$ cat src/rtl/matrix_scalar_div.sv
// matrix_scalar_div
// Divides every element of an m x n matrix (at most 5x5, unsigned 8-bit
// elements) by an unsigned 4-bit scalar. One restoring-division step runs per
// clock, so each element takes 8 cycles and elements are handled in row-major
// order.
//
// Ports
//   clk          rising-edge clock for all state
//   reset        asynchronous active-high reset
//   start        request pulse, only looked at while idle
//   m, n         row / column count, legal range 1..5
//   scalarValue  divisor, legal range 1..15
//   matrices_in  matrix A in [199:0], element (i,j) at bit (i*5+j)*8
//   matrices_out registered quotients, same packing, [399:200] always 0
//   busy         high while division steps are running
//   done         one-cycle pulse at completion or rejection
//   valid        matrices_out holds a good result
//   error        last request was rejected
//   inexact      some active element left a nonzero remainder
module matrix_scalar_div (
  input  logic         clk,
  input  logic         reset,
  input  logic         start,
  input  logic [2:0]   m,
  input  logic [2:0]   n,
  input  logic [3:0]   scalarValue,
  input  logic [399:0] matrices_in,
  output logic [399:0] matrices_out,
  output logic         busy,
  output logic         done,
  output logic         valid,
  output logic         error,
  output logic         inexact
);

  typedef enum logic [1:0] {
    IDLE = 2'd0,
    DIV  = 2'd1,
    DONE = 2'd2
  } state_t;

  state_t state, next_state;

  // Captured request and running datapath state
  logic [199:0] a_reg;
  logic [199:0] q_out;
  logic [2:0]   m_reg;
  logic [2:0]   n_reg;
  logic [3:0]   div_reg;
  logic [2:0]   i_idx;
  logic [2:0]   j_idx;
  logic [2:0]   bit_cnt;
  logic [4:0]   rem_reg;
  logic [7:0]   quo_reg;
  logic         valid_reg;
  logic         error_reg;
  logic         inexact_reg;

  // Combinational step signals
  logic         req_legal;
  logic [4:0]   elem_idx;
  logic [7:0]   elem_off;
  logic [7:0]   cur_elem;
  logic         cur_bit;
  logic [4:0]   shifted;
  logic [4:0]   rem_next;
  logic         q_bit;
  logic [7:0]   quo_next;
  logic         elem_last_bit;
  logic         last_elem;

  // The upper half of matrices_in carries no information for this block
  logic unused_upper;
  assign unused_upper = ^matrices_in[399:200];

  // One restoring-division step on the current element. The remainder is
  // always below the divisor (<= 14), so only its low 4 bits need shifting.
  always_comb begin
    req_legal     = (m != 3'd0) && (m <= 3'd5) && (n != 3'd0) && (n <= 3'd5) &&
                    (scalarValue != 4'd0);
    elem_idx      = ({2'b00, i_idx} * 5'd5) + {2'b00, j_idx};
    elem_off      = {elem_idx, 3'b000};
    cur_elem      = a_reg[elem_off +: 8];
    cur_bit       = cur_elem[bit_cnt];
    shifted       = {rem_reg[3:0], cur_bit};
    rem_next      = shifted;
    q_bit         = 1'b0;
    if (shifted >= {1'b0, div_reg}) begin
      rem_next = shifted - {1'b0, div_reg};
      q_bit    = 1'b1;
    end
    quo_next      = {quo_reg[6:0], q_bit};
    elem_last_bit = (bit_cnt == 3'd0);
    last_elem     = (i_idx == (m_reg - 3'd1)) && (j_idx == (n_reg - 3'd1));
  end

  // State register
  always_ff @(posedge clk or posedge reset) begin
    if (reset) state <= IDLE;
    else       state <= next_state;
  end

  // Next-state logic: an illegal request goes straight to DONE so the
  // requester still sees a done pulse.
  always_comb begin
    next_state = state;
    case (state)
      IDLE: begin
        if (start) next_state = req_legal ? DIV : DONE;
      end
      DIV: begin
        if (elem_last_bit && last_elem) next_state = DONE;
      end
      DONE:    next_state = IDLE;
      default: next_state = IDLE;
    endcase
  end

  // State-decoded outputs
  always_comb begin
    busy = (state == DIV);
    done = (state == DONE);
  end

  // Datapath: capture on accepted start, step during DIV. Result flags are
  // only touched on a start or at the end of a job so they hold in between.
  // valid rises as DONE is entered so it is already up during the done pulse.
  always_ff @(posedge clk or posedge reset) begin
    if (reset) begin
      a_reg       <= '0;
      q_out       <= '0;
      m_reg       <= '0;
      n_reg       <= '0;
      div_reg     <= '0;
      i_idx       <= '0;
      j_idx       <= '0;
      bit_cnt     <= '0;
      rem_reg     <= '0;
      quo_reg     <= '0;
      valid_reg   <= 1'b0;
      error_reg   <= 1'b0;
      inexact_reg <= 1'b0;
    end else begin
      case (state)
        IDLE: begin
          if (start) begin
            q_out       <= '0;
            valid_reg   <= 1'b0;
            inexact_reg <= 1'b0;
            i_idx       <= '0;
            j_idx       <= '0;
            bit_cnt     <= 3'd7;
            rem_reg     <= '0;
            quo_reg     <= '0;
            if (req_legal) begin
              a_reg     <= matrices_in[199:0];
              m_reg     <= m;
              n_reg     <= n;
              div_reg   <= scalarValue;
              error_reg <= 1'b0;
            end else begin
              error_reg <= 1'b1;
            end
          end
        end
        DIV: begin
          if (elem_last_bit) begin
            q_out[elem_off +: 8] <= quo_next;
            inexact_reg <= inexact_reg | (rem_next != 5'd0);
            rem_reg     <= '0;
            quo_reg     <= '0;
            bit_cnt     <= 3'd7;
            if (last_elem) begin
              valid_reg <= 1'b1;
            end else if (j_idx == (n_reg - 3'd1)) begin
              j_idx <= '0;
              i_idx <= i_idx + 3'd1;
            end else begin
              j_idx <= j_idx + 3'd1;
            end
          end else begin
            rem_reg <= rem_next;
            quo_reg <= quo_next;
            bit_cnt <= bit_cnt - 3'd1;
          end
        end
        default: ;
      endcase
    end
  end

  assign matrices_out = {200'd0, q_out};
  assign valid        = valid_reg;
  assign error        = error_reg;
  assign inexact      = inexact_reg;

endmodule

$ cat config.mk
export PLATFORM = ihp-sg13g2
export DESIGN_NAME = matrix_scalar_div
export DESIGN_NICKNAME = d
export VERILOG_FILES = /design/src/rtl/matrix_scalar_div.sv
export SDC_FILE = /design/constraint.sdc
export NUM_CORES = 1
export LEC_CHECK = 0
export ABC_AREA = 1
export BUFFER_PORTS_ARGS = -buffer_cell sg13g2_buf_2
export CORE_ASPECT_RATIO = 0.9
export CORE_UTILIZATION = 52
export CTS_CLUSTER_DIAMETER = 50
export DETAILED_ROUTE_END_ITERATION = 8
export GPL_TIMING_DRIVEN = 0
export PLACE_DENSITY_LB_ADDON = 0.25
export SETUP_SLACK_MARGIN = 0.1
export SLEW_MARGIN = 10
export SYNTH_ARGS = -nofsm -noshare
export SYNTH_HDL_FRONTEND = slang
export SYNTH_SLANG_ARGS = --single-unit
$ cat constraint.sdc
create_clock -name clk -period 8.9 [get_ports clk]
set_clock_uncertainty 0.2 [all_clocks]
set_input_delay 0.445 -clock clk [delete_from_list [all_inputs] [get_ports clk]]
set_output_delay 0.445 -clock clk [all_outputs]
set_load 0.1 [all_outputs]
$ cat ihp-sg13g2_excerpts/config.mk
# Some lines of ihp-sg13g2/config.mk
# A value set with ?= is a default, which the design's own settings replace.
export DONT_USE_CELLS += \
sg13g2_lgcp_1 \
sg13g2_sighold \
sg13g2_slgcp_1 \
sg13g2_dfrbp_2
export IO_PLACER_V ?= Metal2
export IO_PLACER_H ?= Metal3
export MIN_ROUTING_LAYER    ?= Metal2
export MAX_ROUTING_LAYER    ?= Metal5
$ cat ihp-sg13g2_excerpts/tech.lef
# Some lines of ihp-sg13g2/lef/sg13g2_tech.lef
LAYER Metal2
  TYPE ROUTING ;
  DIRECTION VERTICAL ;
  PITCH 0.48 ;
  WIDTH 0.20 ;
END Metal2
LAYER Metal3
  TYPE ROUTING ;
  DIRECTION HORIZONTAL ;
  PITCH 0.42 ;
  WIDTH 0.20 ;
END Metal3
LAYER Metal4
  TYPE ROUTING ;
  DIRECTION VERTICAL ;
  PITCH 0.48 ;
  WIDTH 0.20 ;
END Metal4
LAYER Metal5
  TYPE ROUTING ;
  DIRECTION HORIZONTAL ;
  PITCH 0.42 ;
  WIDTH 0.20 ;
END Metal5
# Some lines of ihp-sg13g2/lef/sg13g2_stdcell.lef
SITE CoreSite
  CLASS CORE ;
  SIZE 0.48 BY 3.78 ;
END CoreSite
$ cat ihp-sg13g2_excerpts/setRC.tcl
# Some lines of ihp-sg13g2/setRC.tcl
# kohm/um and pF/um, for estimates until the routed wires are extracted.
set_layer_rc -layer Metal2 -resistance 2.53519E-03 -capacitance 1.69121E-04
set_layer_rc -layer Metal3 -resistance 1.54329E-03 -capacitance 1.82832E-04
set_layer_rc -layer Metal4 -resistance 6.31424E-04 -capacitance 1.66454E-04
set_layer_rc -layer Metal5 -resistance 6.84051E-04 -capacitance 8.57431E-05
set_wire_rc -signal -resistance 2.07259E-03 -capacitance 1.73072E-04
set_wire_rc -clock -resistance 2.48603E-03 -capacitance 1.44812E-04
$ cat ihp-sg13g2_excerpts/cells.lib
/* Parts of the Liberty data used for synthesis and timing (excerpt, values as in the source).
   Cells: for some kinds of gate, the type with the most total area after synthesis of the first
   run. It also covers part of the worst setup path after synthesis of the first run. Delay tables
   are given for some arcs of that path. Everything else is left out. */
/* ihp-sg13g2/lib/sg13g2_stdcell_typ_1p20V_25C.lib */
library (sg13g2_stdcell_typ_1p20V_25C) {
  delay_model : table_lookup;
  capacitive_load_unit (1,pf);
  leakage_power_unit : "1pW";
  time_unit : "1ns";
  voltage_unit : "1V";
  input_threshold_pct_fall : 50;
  input_threshold_pct_rise : 50;
  nom_temperature : 25;
  nom_voltage : 1.2;
  output_threshold_pct_fall : 50;
  output_threshold_pct_rise : 50;
  slew_lower_threshold_pct_fall : 20;
  slew_lower_threshold_pct_rise : 20;
  slew_upper_threshold_pct_fall : 80;
  slew_upper_threshold_pct_rise : 80;
  operating_conditions (sg13g2_stdcell_typ_1p20V_25C) {
    process : 1;
    temperature : 25;
    voltage : 1.2;
  }
  lu_table_template (TIMING_DELAY_7x7ds1) {
    variable_1 : input_net_transition;
    variable_2 : total_output_net_capacitance;
  }
  cell (sg13g2_buf_8) {
    area : 23.5872;
    pin (X) {
      direction : "output";
      function : "A";
      timing () {
        related_pin : "A";
        timing_sense : positive_unate;
        timing_type : combinational;
        cell_fall (TIMING_DELAY_7x7ds1) {
          index_1 ("0.0186, 0.0966, 0.174, 0.3294, 0.6408, 1.263, 2.5074");
          index_2 ("0.001, 0.1872, 0.312, 0.5184, 0.864, 1.44, 2.4");
          values ( \
            "0.0630408, 0.128584, 0.164302, 0.222447, 0.319423, 0.480942, 0.749679", \
            "0.100198, 0.166951, 0.202729, 0.260967, 0.357986, 0.519298, 0.787991", \
            "0.124937, 0.193854, 0.229647, 0.287936, 0.384826, 0.546217, 0.814808", \
            "0.160674, 0.234479, 0.270332, 0.328381, 0.425315, 0.58644, 0.855168", \
            "0.209615, 0.292884, 0.329405, 0.386781, 0.483137, 0.643491, 0.912004", \
            "0.270826, 0.368124, 0.405768, 0.465241, 0.5607, 0.720198, 0.98756", \
            "0.347584, 0.465706, 0.509064, 0.569767, 0.666411, 0.82741, 1.09411" \
          );
        }
      }
    }
    pin (A) {
      direction : "input";
      capacitance : 0.00856578;
      rise_capacitance : 0.00870885;
      fall_capacitance : 0.00842272;
    }
  }
  cell (sg13g2_dfrbpq_1) {
    area : 48.9888;
    cell_leakage_power : 510.516;
    pin (Q) {
      direction : "output";
      function : "IQ";
      timing () {
        related_pin : "CLK";
        timing_sense : non_unate;
        timing_type : rising_edge;
        cell_rise (TIMING_DELAY_7x7ds1) {
          index_1 ("0.0186, 0.0966, 0.174, 0.3294, 0.6408, 1.263, 2.5074");
          index_2 ("0.001, 0.0234, 0.039, 0.0648, 0.108, 0.18, 0.3");
          values ( \
            "0.156312, 0.221556, 0.264872, 0.336742, 0.456284, 0.655461, 0.98727", \
            "0.193883, 0.259702, 0.303134, 0.374646, 0.494267, 0.693571, 1.02603", \
            "0.219552, 0.28525, 0.328671, 0.400172, 0.519756, 0.718981, 1.05283", \
            "0.258003, 0.323679, 0.367198, 0.438686, 0.558207, 0.75734, 1.0894", \
            "0.313349, 0.378983, 0.422406, 0.494019, 0.613563, 0.812697, 1.14462", \
            "0.389671, 0.455303, 0.498808, 0.570266, 0.689911, 0.889149, 1.22102", \
            "0.492522, 0.55849, 0.601935, 0.673454, 0.793027, 0.992345, 1.32417" \
          );
        }
      }
    }
    pin (CLK) {
      direction : "input";
      capacitance : 0.00276968;
      rise_capacitance : 0.00296935;
      fall_capacitance : 0.00253673;
    }
    pin (D) {
      direction : "input";
      capacitance : 0.00141962;
      rise_capacitance : 0.00140953;
      fall_capacitance : 0.00142972;
    }
    pin (RESET_B) {
      direction : "input";
      capacitance : 0.00508666;
      rise_capacitance : 0.00509659;
      fall_capacitance : 0.00507838;
    }
    ff (IQ,IQN) {
      clear : "RESET_B'";
      clocked_on : "CLK";
      next_state : "D";
    }
  }
  cell (sg13g2_nand2_1) {
    area : 7.2576;
    cell_leakage_power : 81.2456;
    pin (Y) {
      direction : "output";
      function : "!(A*B)";
    }
    pin (A) {
      direction : "input";
      capacitance : 0.00288593;
      rise_capacitance : 0.00292764;
      fall_capacitance : 0.00284422;
    }
    pin (B) {
      direction : "input";
      capacitance : 0.00297812;
      rise_capacitance : 0.00309603;
      fall_capacitance : 0.0028602;
    }
  }
  cell (sg13g2_nor3_2) {
    area : 16.3296;
    pin (Y) {
      direction : "output";
      function : "!(A+B+C)";
      timing () {
        related_pin : "C";
        timing_sense : negative_unate;
        timing_type : combinational;
        cell_rise (TIMING_DELAY_7x7ds1) {
          index_1 ("0.0186, 0.0966, 0.174, 0.3294, 0.6408, 1.263, 2.5074");
          index_2 ("0.001, 0.0468, 0.078, 0.1296, 0.216, 0.36, 0.6");
          values ( \
            "0.0462979, 0.253526, 0.390759, 0.617562, 0.997037, 1.62928, 2.68308", \
            "0.0695274, 0.282839, 0.420789, 0.648393, 1.02916, 1.66096, 2.71514", \
            "0.0837911, 0.313448, 0.451341, 0.678827, 1.05892, 1.69223, 2.74592", \
            "0.103388, 0.372808, 0.514885, 0.74282, 1.1224, 1.75539, 2.80949", \
            "0.131708, 0.469908, 0.631673, 0.872589, 1.25616, 1.88833, 2.94145", \
            "0.171893, 0.606864, 0.806901, 1.08925, 1.50625, 2.1514, 3.20189", \
            "0.229713, 0.794729, 1.05377, 1.40776, 1.91268, 2.63493, 3.73142" \
          );
        }
      }
    }
    pin (A) {
      direction : "input";
      capacitance : 0.00575969;
      rise_capacitance : 0.00569391;
      fall_capacitance : 0.00582547;
    }
    pin (B) {
      direction : "input";
      capacitance : 0.0057518;
      rise_capacitance : 0.00575015;
      fall_capacitance : 0.00575344;
    }
    pin (C) {
      direction : "input";
      capacitance : 0.00557185;
      rise_capacitance : 0.00574315;
      fall_capacitance : 0.00540054;
    }
  }
  cell (sg13g2_o21ai_1) {
    area : 9.072;
    cell_leakage_power : 126.64;
    pin (Y) {
      direction : "output";
      function : "!((A1+A2)*B1)";
    }
    pin (A1) {
      direction : "input";
      capacitance : 0.00337155;
      rise_capacitance : 0.00346418;
      fall_capacitance : 0.00327892;
    }
    pin (A2) {
      direction : "input";
      capacitance : 0.0033406;
      rise_capacitance : 0.00352754;
      fall_capacitance : 0.00315366;
    }
    pin (B1) {
      direction : "input";
      capacitance : 0.00320963;
      rise_capacitance : 0.00329962;
      fall_capacitance : 0.00311964;
    }
  }
}
### Yosys cells after proc, flatten, opt, wreduce, memory -nomap -nowiden

Index checks and enable logic that the tools add are counted.
Widths: inputs -> output; s select.

| word-level totals | value |
|---|---|
| register bits | 435 |
| bits in latches | 0 |
| RAM bits | 0 |
| bits in read-only memories | 0 |
| bits of input ports | 413 |
| output and inout port bits | 405 |
| logic and storage cells | 99 |
| memories | 0 |

| operators by class | value |
|---|---|
| add/subtract/negate cells | 8 |
| multipliers | 1 |
| divide/modulo/power cells | 0 |
| magnitude comparators | 4 |
| equal/unequal tests | 10 |
| shift operators | 3 |
| muxes and demuxes | 37 |
| bitwise operators | 1 |
| reductions and logical operators | 21 |

Operators with widths:

| cell | count |
|---|---|
| $mux 200 | 2 |
| $pmux 200 s2 | 1 |
| $bwmux 200 | 1 |
| $shift 8x10->200 const A | 1 |
| $shiftx 200x9->8 | 1 |
| $shiftx 8x10->200 | 1 |
| $mux 3 | 9 |
| $pmux 3 s2 | 3 |
| $mux 7 | 2 |
| $pmux 7 s2 | 1 |
| $neg 8->10 | 1 |
| $sub 3x1->3 const B | 3 |
| $mux 4 | 2 |
| $ne 2x1->1 const B | 4 |
| $pmux 4 s2 | 1 |
| $reduce_and 4->1 | 2 |
| $mux 1 | 7 |
| $add 3x1->3 const B | 2 |
| $eq 3x3->1 | 2 |
| $le 3x3->1 const B | 2 |
| $logic_and 1x1->1 | 6 |
| $mux 2 | 3 |
| $reduce_and 2->1 | 3 |
| $reduce_and 3->1 | 2 |
| other kinds (20) | 23 |

### Logic depth before layout (Yosys ltp)

Gate-level depths: netlist of the first run.

| logic depth | value |
|---|---|
| depth in word-level cells | 11 |
| mapped depth | 33 |
| depth with buffers taken out | 30 |

### Least setup slack after synthesis of the first run

OpenSTA, ideal clock, no wires.

| timing | value |
|---|---|
| path kind | register to register |
| start | register i_idx[0] |
| end | register q_out[152] |
| setup time | 0.128 ns |
| arrival | 2.245 ns |
| data required time | 8.572 ns |
| slack | 6.328 ns |
| stages on the path, launching flop included | 29 |
| buffers on the path | 8 |
| period minus slack after synthesis | 2.572 ns |
| cell sequence | dfrbpq_1 buf_16 nand2_2 o21ai_1 nand3_1 buf_4 nand2_2 buf_8 nand2_2 nor2_2 buf_8 buf_16 nand3_1 nand3_1 nand3_1 nand3_1 nand2_2 nand2_2 nand2_2 nand2_2 nand3_1 buf_4 nand2_2 buf_8 nand2_2 buf_8 nor3_2 nand2_2 o21ai_1 |

| between the ends | value |
|---|---|
| cells in the longest elaborated chain, start to end | 11 |
| elaborated cells on any way between the ends | 13 |
| those cells by class | 2 x add/sub; 1 x mul; 1 x order compare; 3 x shift; 6 x mux |

Ends and longest elaborated chain:

| what | RTL line | text |
|---|---|---|
| start, declared | 50 | `logic [2:0] i_idx;` |
| start signal, assigned | 177 | `i_idx <= i_idx + 3'd1;` |
| $mul 3x3->5 (*) | 81 | `elem_idx = ({2'b00, i_idx} * 5'd5) + {2'b00, j_idx};` |
| $add 5x3->5 (*) | 81 |  |
| $shiftx 200x9->8 | 83 | `cur_elem = a_reg[elem_off +: 8];` |
| $bmux 1 s3 | 84 | `cur_bit = cur_elem[bit_cnt];` |
| $mux 1 (not written as such) | 84 |  |
| $ge 5x4->1 | 88 | `if (shifted >= {1'b0, div_reg}) begin` |
| $mux 1 | 88 |  |
| $shiftx 8x10->200 | 168 | `q_out[elem_off +: 8] <= quo_next;` |
| $bwmux 200 (*) | 168 |  |
| $mux 200 (*) | 167 | `if (elem_last_bit) begin` |
| $pmux 200 s2 (*) | 144 | `case (state)` |
| end signal, assigned by index | 168 |  |
| end, declared | 46 | `logic [199:0] q_out;` |

Mark *: on every way between the ends. The rest lies on a longest branch, timed or not. The select of a mux whose other input is x is not followed.
A chain may end at the register's enable or synchronous reset.

### Final worst setup path of the first run

| timing | value |
|---|---|
| start | register i_idx[0] |
| end | register inexact_reg, in the netlist inexact |

| between the ends | value |
|---|---|
| cells in the longest elaborated chain, start to end | 11 |
| elaborated cells on any way between the ends | 12 |
| those cells by class | 2 x add/sub; 1 x mul; 1 x order compare; 1 x shift; 5 x mux; 1 x bitwise; 1 x reduce/logical |

Ends and longest elaborated chain:

| what | RTL line | text |
|---|---|---|
| $mul 3x3->5 (*) | 81 |  |
| $add 5x3->5 (*) | 81 |  |
| $shiftx 200x9->8 (*) | 83 |  |
| $bmux 1 s3 (*) | 84 |  |
| $mux 1 (not written as such) (*) | 84 |  |
| $sub 5x4->5 or $ge 5x4->1 (tied branches) | 89, 88 |  |
| $mux 5 (*) | 88 |  |
| $reduce_bool 5->1 (*) | 169 | `inexact_reg <= inexact_reg \| (rem_next != 5'd0);` |
| $or 1x1->1 (*) | 169 |  |
| $mux 1 (*) | 167 |  |
| $pmux 1 s2 (*) | 144 |  |
| end signal, assigned | 169 |  |
| end, declared | 57 | `logic inexact_reg;` |

Marks and branches as above.

### Cells and area after synthesis of the first run, for the excerpt's cell types

Cells by type:

| cell | count | area (µm²) |
|---|---|---|
| dfrbpq_1 | 435 | 21310.1 |
| nand2_1 | 627 | 4550.5 |
| o21ai_1 | 339 | 3075.4 |
| buf_8 | 18 | 424.6 |
| nor3_2 | 4 | 65.3 |
| types not in the excerpt (26) | 1025 | 9525.3 |
| total | 2448 | 38951.2 |

### Worst setup path after synthesis of the first run, arc by arc

OpenSTA, ideal clock, no wires.

| launch | value |
|---|---|
| path kind | register to register |
| clock arrival at the launching flip-flop | 0.0000 ns |

Arc by arc:

| cell | timing arc | edges | slew at the input (ns) | fanout | load capacitance (pF) | cell delay (ns) | arrival at the output (ns) |
|---|---|---|---|---|---|---|---|
| dfrbpq_1 | CLK->Q | rise->rise | 0.0000 | 1 | 0.0173 | 0.1948 | 0.1948 |
| buf_16 | A->X | rise->rise | 0.0798 | 9 | 0.0380 | 0.0930 | 0.2878 |
| nand2_2 | B->Y | rise->fall | 0.0262 | 6 | 0.0175 | 0.0723 | 0.3601 |
| o21ai_1 | A1->Y | fall->rise | 0.0638 | 3 | 0.0144 | 0.1781 | 0.5382 |
| nand3_1 | A->Y | rise->fall | 0.1768 | 1 | 0.0036 | 0.1051 | 0.6433 |
| buf_4 | A->X | fall->fall | 0.0806 | 4 | 0.0140 | 0.1013 | 0.7446 |
| nand2_2 | A->Y | fall->rise | 0.0279 | 1 | 0.0087 | 0.0343 | 0.7789 |
| buf_8 | A->X | rise->rise | 0.0373 | 5 | 0.0269 | 0.0751 | 0.8540 |
| nand2_2 | A->Y | rise->fall | 0.0277 | 5 | 0.0205 | 0.0741 | 0.9282 |
| nor2_2 | A->Y | fall->rise | 0.0738 | 1 | 0.0087 | 0.0807 | 1.0088 |
| buf_8 | A->X | rise->rise | 0.0584 | 8 | 0.0542 | 0.0961 | 1.1050 |
| buf_16 | A->X | rise->rise | 0.0416 | 10 | 0.0298 | 0.0728 | 1.1777 |
| (+5 left out) | - | - | - | - | - | - | - |
| nand2_2 | A->Y | fall->rise | 0.0497 | 2 | 0.0109 | 0.0442 | 1.5239 |
| nand2_2 | A->Y | rise->fall | 0.0414 | 3 | 0.0114 | 0.0580 | 1.5820 |
| nand2_2 | A->Y | fall->rise | 0.0571 | 3 | 0.0088 | 0.0428 | 1.6248 |
| nand3_1 | A->Y | rise->fall | 0.0351 | 1 | 0.0036 | 0.0651 | 1.6899 |
| buf_4 | A->X | fall->fall | 0.0569 | 4 | 0.0140 | 0.0899 | 1.7798 |
| nand2_2 | A->Y | fall->rise | 0.0271 | 1 | 0.0087 | 0.0341 | 1.8138 |
| buf_8 | A->X | rise->rise | 0.0385 | 9 | 0.0292 | 0.0766 | 1.8904 |
| nand2_2 | A->Y | rise->fall | 0.0289 | 1 | 0.0084 | 0.0473 | 1.9377 |
| buf_8 | A->X | fall->fall | 0.0391 | 8 | 0.0421 | 0.0874 | 2.0251 |
| nor3_2 | C->Y | fall->rise | 0.0318 | 2 | 0.0086 | 0.0848 | 2.1099 |
| nand2_2 | A->Y | rise->fall | 0.0988 | 2 | 0.0063 | 0.0631 | 2.1730 |
| o21ai_1 | A2->Y | fall->rise | 0.0456 | 1 | 0.0014 | 0.0716 | 2.2446 |

| end of the path | value |
|---|---|
| arrival | 2.2446 ns |
| data required time | 8.5723 ns |
| slack | 6.3277 ns |

==> results of run 1 <==
[where the power goes]
| part | internal (uW) | switching (uW) | total (uW) |
|---|---|---|---|
| sequential | 2860 | 70.3 | 2930 |
| combinational | 950 | 2410 | 3360 |
| clock | 1690 | 729 | 2420 |
| total | 5500 | 3210 | 8710 |
[layout by cell type, fill, tap and decap left out, drive strengths merged, types with 3 or more instances in the layout]
cell type,synthesis,routed
xnor2,16,16
xor2,3,3
tielo,1,200
nor2b,8,8
buf,339,1022
nand3,72,72
nand2,648,648
nand4,5,5
inv,195,225
nand2b,3,3
nor3,40,40
mux2,139,139
nor2,129,129
a21oi,64,64
dfrbpq,435,435
a22oi,8,8
o21ai,339,339
[path summary, 6_finish.rpt]
path | end | slack, ns | cells after the start
hold reg to reg | q_out[61] | 0.08 | 2
max in group asynchronous | q_out[41] | 7.07 | 7
hold / removal | q_out[61] | 0.08 | 2
setup reg to reg | inexact | 4.49 | 33
setup / recovery | inexact | 4.49 | 33
min in group asynchronous | a_reg[26] | 0.61 | 4
[cell families (layout without fill, tap and decap cells)]
family | after synthesis | after routing | synth area share [%]
multiplexers | 139 | 139 | 6.47
flip-flops | 435 | 435 | 54.7
buffers and inverters | 534 | 1247 | 10.5
other | 1 | 200 | 0.0186
XOR/XNOR | 19 | 19 | 0.708
AO/OA/AOI/OAI | 412 | 412 | 9.70
AND/OR/NAND/NOR | 908 | 908 | 17.9
[layout make-up]
type,count,area (um^2)
fillers,3468,23800
clock buffers,105,4650
repair buffers,578,4950
plain buffers,339,3000
tie cells,200,1450
multi-input cells,1478,13500
clock inverters,30,221
flip-flops and latches,435,21300
inverters,195,1080
[layer usage]
layer | part of all wire [%] | track usage, % | vias up
Metal1 | - | - | 9626
Metal2 | 48 | 36.1 | 9426
Metal3 | 47 | 25.9 | 861
Metal4 | 5.6 | 0.359 | 16
Metal5 | 0.12 | 0 | -
[worst max-delay path: cells and delay by family (launching register included)]
family	cells	cell delay (ns)
AO/OA/AOI/OAI	2	0.24
XOR/XNOR	1	0.29
AND/OR/NAND/NOR	19	1.43
buffers and inverters	11	1.91
flip-flops	1	0.22
[metrics by stage]
step	cells	hold slack, ns	power (uW)
final	3360	0.0850	8710
after CTS	3360	0.0369	8630
after detailed placement	3225	0.0802	6210
after global routing	3360	0.0411	9030
after global placement	3064	0.0768	6060
after floorplan	2647	0.0783	5140
==> qor.yml, run 1 <==
die:
  initial_core_util_pct: 52.6
  pin_count: 818
  rows: 68
  core-area_mm2: 0.0740
  chipWidth_um: 323
  die_h_um: 295
  taps: 0
  die-area_mm2: 0.0953
drt:
  via_per_inst: 5.93
  wl_per_cell_um: 34.4
  wl_metal4_um: 6470
  dr_wl_metal3_um: 53900
  drt_first_pass_iters: 5
  drc: 0
  drtIter0Drc: 1584
  drt_wl_total_um: 116000
  ant_nets: 0
  vias: 19929
  wl_metal2_um: 55200
timing:
  setup_tns_ns: 0
  drv_fanout: 1
  fin_crit_sh_pct: 49.6
  slew_headroom_pct: 83.1
  setup_viol: 0
  rsz0062_at_grt: "false"
  slew_violations: 0
  fmax_ghz: 0.227
  min_period_ns: 4.41
  tightest_slew_ns: 0.423
  finalWorstSetupSlack_ns: 4.49
  hold_violations: 0
placed_design:
  place_area_mm2: 0.0453
  io_buffers: 417
  gp_congestion: 0.626
  dp_hpwl_um: 92500
  pre_cts_ws_ns: 4.61
logic_synthesis:
  synthCells: 2448
  syn-cell-area_mm2: 0.0390
  ys_seq_elements: 435
  synth_area_leader_cell: "dfrbpq_1"
  synth.top_cells.by_count: "nand2_1, dfrbpq_1, o21ai_1"
  yosysWarnings: 1
  synth.avg_cell_area_um2: 15.9
  ys_dominant_reg_cell: "dfrbpq_1"
  yosysSeqAreaShare_pct: 54.7
  ys_types: 31
  synth.area.top_cells: "dfrbpq_1, nand2_1, o21ai_1, mux2_1, buf_1"
  yosysMostFrequentCell: "nand2_1"
  yosysTopAreaCellShare_pct: 54.7
grt:
  grt_usage_pct: 15.4
  grt_pass1_vias: 19925
  grt_max_degree: 17
  grt-ovfl-total: 0
  antenna_found_initial: 0
  grt_pass1_wl_um: 163000
worst_hold_path:
  hold_start: "q_out[61]"
  holdCritPathClass: "flip-flop to flip-flop"
setup_path:
  end_kind: "flip-flop"
  slowest_delay_ns: 0.29
  cp_data_required_time_ns: 8.91
  startpoint: "i_idx[0]"
  path_max_fanout: 8
  timing.rr.start: "i_idx[0]"
  cp.arrival_ns: 4.42
  critPathKind: "flip-flop to flip-flop"
  path_common_cell: "nand3_1"
  crit_slowest_cell: "xor2_1"
  worst_setup_path_start_kind: "flip-flop"
clock_network:
  cts-htree-levels: 4
  cts_root_buf: "buf_16"
  post-cts-setup-buffers: 0
  numClockSinks: 435
  clockBufferDepth: 3
  cts_buffers: 83
  clock_latency_ns: 0.33
  postCtsHoldBufs: 0
  cts.clk_slew.worst_paths_ns: 0.02
  cts_tree: "done"
  cts-resized-gates: 0
finish:
  design_area_mm2: 0.0502
  finalNetCount: 3723
  utilization_pct: 67.8
  drive_gt1_share_pct: 19.0
  diodes: 0
  syn_to_final_growth_pct: 28.9
run_status:
  violations: "fanout limit"
  status: "complete, but fails checks"
power:
  p_per_area_mw_per_mm2: 173
  leakagePower_uw: 1.86
  ir_worst_vdd_mv: 3.47
flow_run:
  drv_cap: 0
No activity file was read; power rests on OpenSTA's default activity.
==> run 2: changes to the inputs <==
- CORE_UTILIZATION: 52 -> 47
- clock period: 8.9 -> 3.8 ns (I/O delays scaled with it)
==> run 2 against run 1 <==
  * Core utilization fell by 1.2 points
  * Clock-buffer cell count is 2 higher
  * Critical path type unchanged
  * The flow still finishes with violations (fanout limit)
  * Total power increased by 140%
  * Largest cell class unchanged
  * Worst setup slack got worse by 4.2 ns
  * Highest routed layer unchanged
==> qor.yml, run 2 (synthesis results as in run 1) <==
run_status:
  status: "complete, but fails checks"  # unchanged
  violations: "fanout limit"  # unchanged
setup_path:
  r2r_slack_ns: 0.28  # was 4.49 ns
  slowest_delay_ns: 0.25  # was 0.29 ns
  end_kind: "flip-flop"  # unchanged
  r2r-end: "q_out[152]"  # was inexact
  cp_data_required_time_ns: 3.78  # was 8.91 ns
  startpoint: "i_idx[0]"  # unchanged
  crit_slowest_cell: "buf_1"  # was xor2_1
  path_common_cell: "nand2_2"  # was nand3_1
  worst_setup_path_start_kind: "flip-flop"  # unchanged
  path_buf_inv: 11  # unchanged
  cp_top_family: "simple AND/OR/NAND/NOR gates"  # was buffers and inverters
  ff2ff_path_depth: 33  # unchanged
  cp.arrival_ns: 3.50  # was 4.42 ns
  timing.rr.start: "i_idx[0]"  # unchanged
  critPathKind: "flip-flop to flip-flop"  # unchanged
  path_max_fanout: 8  # unchanged
worst_hold_path:
  hold_depth: 2  # unchanged
  hold_start: "q_out[137]"  # was q_out[61]
  holdCritPathClass: "flip-flop to flip-flop"  # unchanged
  hold_end: "q_out[137]"  # was q_out[61]
finish:
  nFillCells: 3730  # was 3468
  finalNetCount: 3950  # was 3723
  instances_no_fill: 3584  # was 3360
  most-common-layout-cells: "nand2_1, buf_2, dfrbpq_1"  # was nand2_1, buf_1, dfrbpq_1
  design_area_mm2: 0.0542  # was 0.0502 mm^2
  ff_latch_area_mm2: 0.0213  # about the same
  diodes: 0  # unchanged
  utilization_pct: 66.7  # was 67.8%
  syn_to_final_growth_pct: 39.2  # was 28.9%
  drive_gt1_share_pct: 19.1  # was 19.0%
  multi_input_area_mm2: 0.0136  # was 0.0135 mm^2
  final_common_cell: "nand2_1"  # unchanged
timing:
  fin_crit_sh_pct: 92.6  # was 49.6%
  min_period_ns: 3.52  # was 4.41 ns
  setup_viol: 0  # unchanged
  slew_violations: 0  # unchanged
  rsz0062_at_grt: "false"  # unchanged
  drv_fanout: 1  # unchanged
  setup_tns_ns: 0  # unchanged
  slew_headroom_pct: 83.4  # was 83.1%
  hold_violations: 0  # unchanged
  tightest_slew_ns: 0.415  # was 0.423 ns
  fmax_ghz: 0.284  # was 0.227 GHz
  hold_ws_ns: 0.0875  # was 0.0850 ns
grt:
  grt_usage_pct: 15.5  # was 15.4%
  grt_max_degree: 17  # unchanged
  grt_pass1_wl_um: 180000  # was 163000 um
  grt_pass1_vias: 21416  # was 19925
  grt-ovfl-total: 0  # unchanged
  antenna_found_initial: 0  # unchanged
clock_network:
  clock_latency_ns: 0.33  # about the same
  cts_root_buf: "buf_16"  # unchanged
  clockBufferDepth: 3  # unchanged
  cts-htree-levels: 4  # unchanged
  cts_buffers: 86  # was 83
  cts.clk_slew.worst_paths_ns: 0.02  # about the same
  numClockSinks: 435  # unchanged
  cts_tree: "done"  # unchanged
drt:
  drtIter0Drc: 1571  # was 1584
  drt_first_pass_iters: 5  # unchanged
  wl_per_cell_um: 35.7  # was 34.4 um
  drc: 0  # unchanged
  drt_wl_total_um: 128000  # was 116000 um
  vias: 21352  # was 19929
  via_per_inst: 5.96  # was 5.93
  ant_nets: 0  # unchanged
power:
  leakagePower_uw: 2.16  # was 1.86 uW
  ir_worst_vdd_mv: 13.6  # was 3.47 mV
  p_per_area_mw_per_mm2: 392  # was 173 mW/mm^2
placed_design:
  dp.cells: 3226  # was 3225
  place_area_mm2: 0.0454  # was 0.0453 mm^2
  io_buffers: 417  # unchanged
  dp_hpwl_um: 94300  # was 92500 um
  gp_congestion: 0.610  # was 0.626
die:
  die-area_mm2: 0.104  # was 0.0953 mm^2
  core-area_mm2: 0.0813  # was 0.0740 mm^2
  die_h_um: 308  # was 295 um
  taps: 0  # unchanged
  chipWidth_um: 338  # was 323 um
  rows: 71  # was 68
  pin_count: 818  # unchanged
  initial_core_util_pct: 47.9  # was 52.6%
flow_run:
  drv_cap: 0  # unchanged
-- run 2: cell types whose count changed in the layout (fill, tap and decap cells not counted), sizes merged --
cell,change
dlygate4sd3,+211
inv,-2
buf,+15
-- run 2: worst max path at each step --
stage,end,cells past startpoint
after floorplan,q_out[152],28
after global placement,a_reg[188],2
after detailed placement,inexact,33
after CTS,q_out[152],33
after global routing,q_out[184],33
final,q_out[152],33
-- run 2: worst min-delay path, delay by kind of cell, from the launching register on --
family             cells  cell delay, ns
and+or+nand+nor        1            0.04
DFF                    1            0.17
AOI/OAI and AO/OA      1            0.04
-- run 2: layout make-up --
class | instances | area share, %
Clock inverter | 28 | 0.418
Inverter | 195 | 2.02
Sequential cell | 435 | 39.3
Timing Repair Buffer | 802 | 16.2
Clock buffer | 107 | 8.71
Multi-Input combinational cell | 1478 | 25.1
Tie cell | 200 | 2.68
Buffer | 339 | 5.63
-- run 2: per-stage QoR --
step	total power, uW	setup WS (ns)
after detailed placement	14600	-0.485
after CTS	20600	0.101
after floorplan	11900	1.23
after global routing	22000	0.0862
final	21300	0.282
after global placement	14100	0.379
-- run 2: routing by layer --
metal	routed length (um)	global-route usage, %
Metal5	533	0.153
Metal3	57200	24.7
Metal2	61700	37.4
Metal4	8600	1.18
-- run 2: what timing repair did --
| action | in CTS | in global routing |
|---|---|---|
| hold buffers | 211 | 0 |
| endpoints found under the hold margin | 213 | 0 |
| gates resized for setup | 32 | 51 |
| setup buffers | 7 | 5 |
| endpoints found under the setup margin | 34 | 51 |
| pin swaps | 6 | 21 |
-- run 2: where the power goes --
group	switching (uW)	internal (uW)
combinational	5890	2760
clock	1730	4010
sequential	166	6710
total	7790	13500
==> run 3: changes to the inputs <==
- CORE_MARGIN: default -> 24
==> run 3 against run 2 <==
  * The flow still finishes with violations (fanout limit)
  * Critical path depth is 1 higher
  * Sequential cell count stayed put
  * Register-to-register slack hardly changed
  * Critical path type unchanged
  * Total power is 1.8% higher
  * Clock-buffer cell count is 4 higher
  * Largest cell class unchanged
==> qor.yml, run 3 (synthesis results as in run 1) <==
setup_path:
  critPathKind: "flip-flop to flip-flop"  # unchanged
  worst_setup_path_start_kind: "flip-flop"  # unchanged
  path_common_cell: "nand2_2"  # unchanged
  path_buf_inv: 11  # unchanged
  r2r-end: "inexact"  # was q_out[152]
  cp_top_family: "simple AND/OR/NAND/NOR gates"  # unchanged
  path_max_fanout: 8  # unchanged
  slowest_delay_ns: 0.21  # was 0.25 ns
  end_kind: "flip-flop"  # unchanged
  r2r_slack_ns: 0.29  # was 0.28 ns
  cp.arrival_ns: 3.52  # was 3.50 ns
  crit_cells: 34  # was 33
  cp_data_required_time_ns: 3.81  # was 3.78 ns
  crit_slowest_cell: "a22oi_1"  # was buf_1
  ff2ff_path_depth: 34  # was 33
  timing.rr.start: "i_idx[0]"  # unchanged
placed_design:
  dp_hpwl_um: 97900  # was 94300 um
  dp.cells: 3227  # was 3226
  pre_cts_ws_ns: -0.674  # was -0.485 ns
  io_buffers: 417  # unchanged
  gp_congestion: 0.603  # was 0.610
clock_network:
  clockBufferDepth: 3  # unchanged
  cts-htree-levels: 4  # unchanged
  cts_root_buf: "buf_16"  # unchanged
  clock_latency_ns: 0.32  # was 0.33 ns
  numClockSinks: 435  # unchanged
  cts_buffers: 90  # was 86
  cts.clk_slew.worst_paths_ns: 0.02  # about the same
  cts_tree: "done"  # unchanged
die:
  rows: 71  # unchanged
  die-area_mm2: 0.113  # was 0.104 mm^2
  die_h_um: 321  # was 308 um
  pin_count: 818  # unchanged
  chipWidth_um: 351  # was 338 um
  taps: 0  # unchanged
  initial_core_util_pct: 47.8  # was 47.9%
  core-area_mm2: 0.0814  # was 0.0813 mm^2
worst_hold_path:
  holdCritPathClass: "flip-flop to flip-flop"  # unchanged
  hold_depth: 2  # unchanged
  hold_start: "q_out[195]"  # was q_out[137]
  hold_end: "q_out[195]"  # was q_out[137]
power:
  power_frac_comb_pct: 40.8  # was 40.7%
  switching_power_uw: 7890  # was 7790 uW
  ir_worst_vdd_mv: 14.0  # was 13.6 mV
  leakagePower_uw: 2.15  # was 2.16 uW
  swShare_pct: 36.4  # was 36.6%
  p_clk_share_pct: 27.4  # was 27.0%
  p_int_uw: 13800  # was 13500 uW
  p_per_area_mw_per_mm2: 397  # was 392 mW/mm^2
  p_seq_share_pct: 31.7  # was 32.3%
timing:
  fin_crit_sh_pct: 92.3  # was 92.6%
  drv_fanout: 1  # unchanged
  slew_violations: 0  # unchanged
  slew_headroom_pct: 82.9  # was 83.4%
  hold_violations: 0  # unchanged
  hold_ws_ns: 0.0863  # was 0.0875 ns
  fmax_ghz: 0.285  # was 0.284 GHz
  rsz0062_at_grt: "false"  # unchanged
  finalWorstSetupSlack_ns: 0.291  # was 0.282 ns
  tightest_slew_ns: 0.428  # was 0.415 ns
  min_period_ns: 3.51  # was 3.52 ns
  setup_viol: 0  # unchanged
run_status:
  status: "complete, but fails checks"  # unchanged
  violations: "fanout limit"  # unchanged
drt:
  wl_per_cell_um: 36.8  # was 35.7 um
  drt_wl_total_um: 133000  # was 128000 um
  ant_nets: 0  # unchanged
  drc: 0  # unchanged
  drtIter0Drc: 1620  # was 1571
  vias: 21310  # was 21352
  drt_first_pass_iters: 5  # unchanged
  via_per_inst: 5.92  # was 5.96
finish:
  syn_to_final_growth_pct: 40.1  # was 39.2%
  drive_gt1_share_pct: 19.4  # was 19.1%
  most-common-layout-cells: "nand2_1, buf_2, dfrbpq_1"  # unchanged
  final_common_cell: "nand2_1"  # unchanged
  finalNetCount: 3959  # was 3950
  nFillCells: 3750  # was 3730
  utilization_pct: 67.0  # was 66.7%
  diodes: 0  # unchanged
  instances_no_fill: 3598  # was 3584
grt:
  grt_usage_pct: 14.8  # was 15.5%
  antenna_found_initial: 0  # unchanged
  grt-ovfl-total: 0  # unchanged
  grt_pass1_wl_um: 185000  # was 180000 um
  grt_max_degree: 17  # unchanged
  grt_pass1_vias: 21452  # was 21416
flow_run:
  drv_cap: 0  # unchanged
-- run 3: worst min-delay path, delay by kind of cell, from the launching register on --
family / cells / cell delay (ns)
simple gates: 1 / 0.04
flops: 1 / 0.17
compound gates: 1 / 0.04
-- run 3: worst max path at each step --
stage | from | to
6_report | i_idx[0] | inexact
5_1_grt | i_idx[0] | q_out[152]
4_1_cts | i_idx[0] | q_out[152]
3_5_place_dp | i_idx[0] | inexact
3_3_place_gp | reset | n_reg[2]
2_1_floorplan | i_idx[0] | q_out[152]
-- run 3: power groups by stage --
stage / clock, uW / combinational [uW] / sequential, uW
after CTS: 5900 / 8150 / 6860
after global routing: 6110 / 9410 / 6900
final: 5940 / 8840 / 6870
after floorplan: 0 / 4340 / 7580
after global placement: 0 / 7220 / 6940
after detailed placement: 0 / 7760 / 6910
-- run 3: cell type report --
class	instances	area, um^2	area share [%]
Buffer	339	3080	5.64
Clock buffer	111	4900	8.99
Clock inverter	33	245	0.449
Inverter	195	1090	2.00
Multi-Input combinational cell	1478	13600	24.9
Sequential cell	435	21300	39.0
Tie cell	200	1450	2.66
Timing Repair Buffer	807	8910	16.3
-- run 3: per-layer routing --
metal   global-route usage [%]  routed length (um)
Metal2                    34.9               63600
Metal3                    24.3               59900
Metal5                       0                 253
Metal4                    1.27                8750
-- run 3: timing repair --
action                                  in CTS  in global routing
hold buffers                               211                  0
pin swaps                                    9                 21
hold endpoints to repair                   213                  0
gates cloned                                 0                  0
endpoints found under the setup margin      32                 39
gates resized for setup                     38                 70
setup buffers                                9                  7
-- run 3: through the flow --
step	power [uW]	setup TNS, ns	cell area [um^2]
finish	21700	0	54600
global route	22400	0	54600
CTS	20900	0	54200
detailed placement	14700	-17.03	45400
global placement	14200	0	44200
floorplan	11900	0	40400
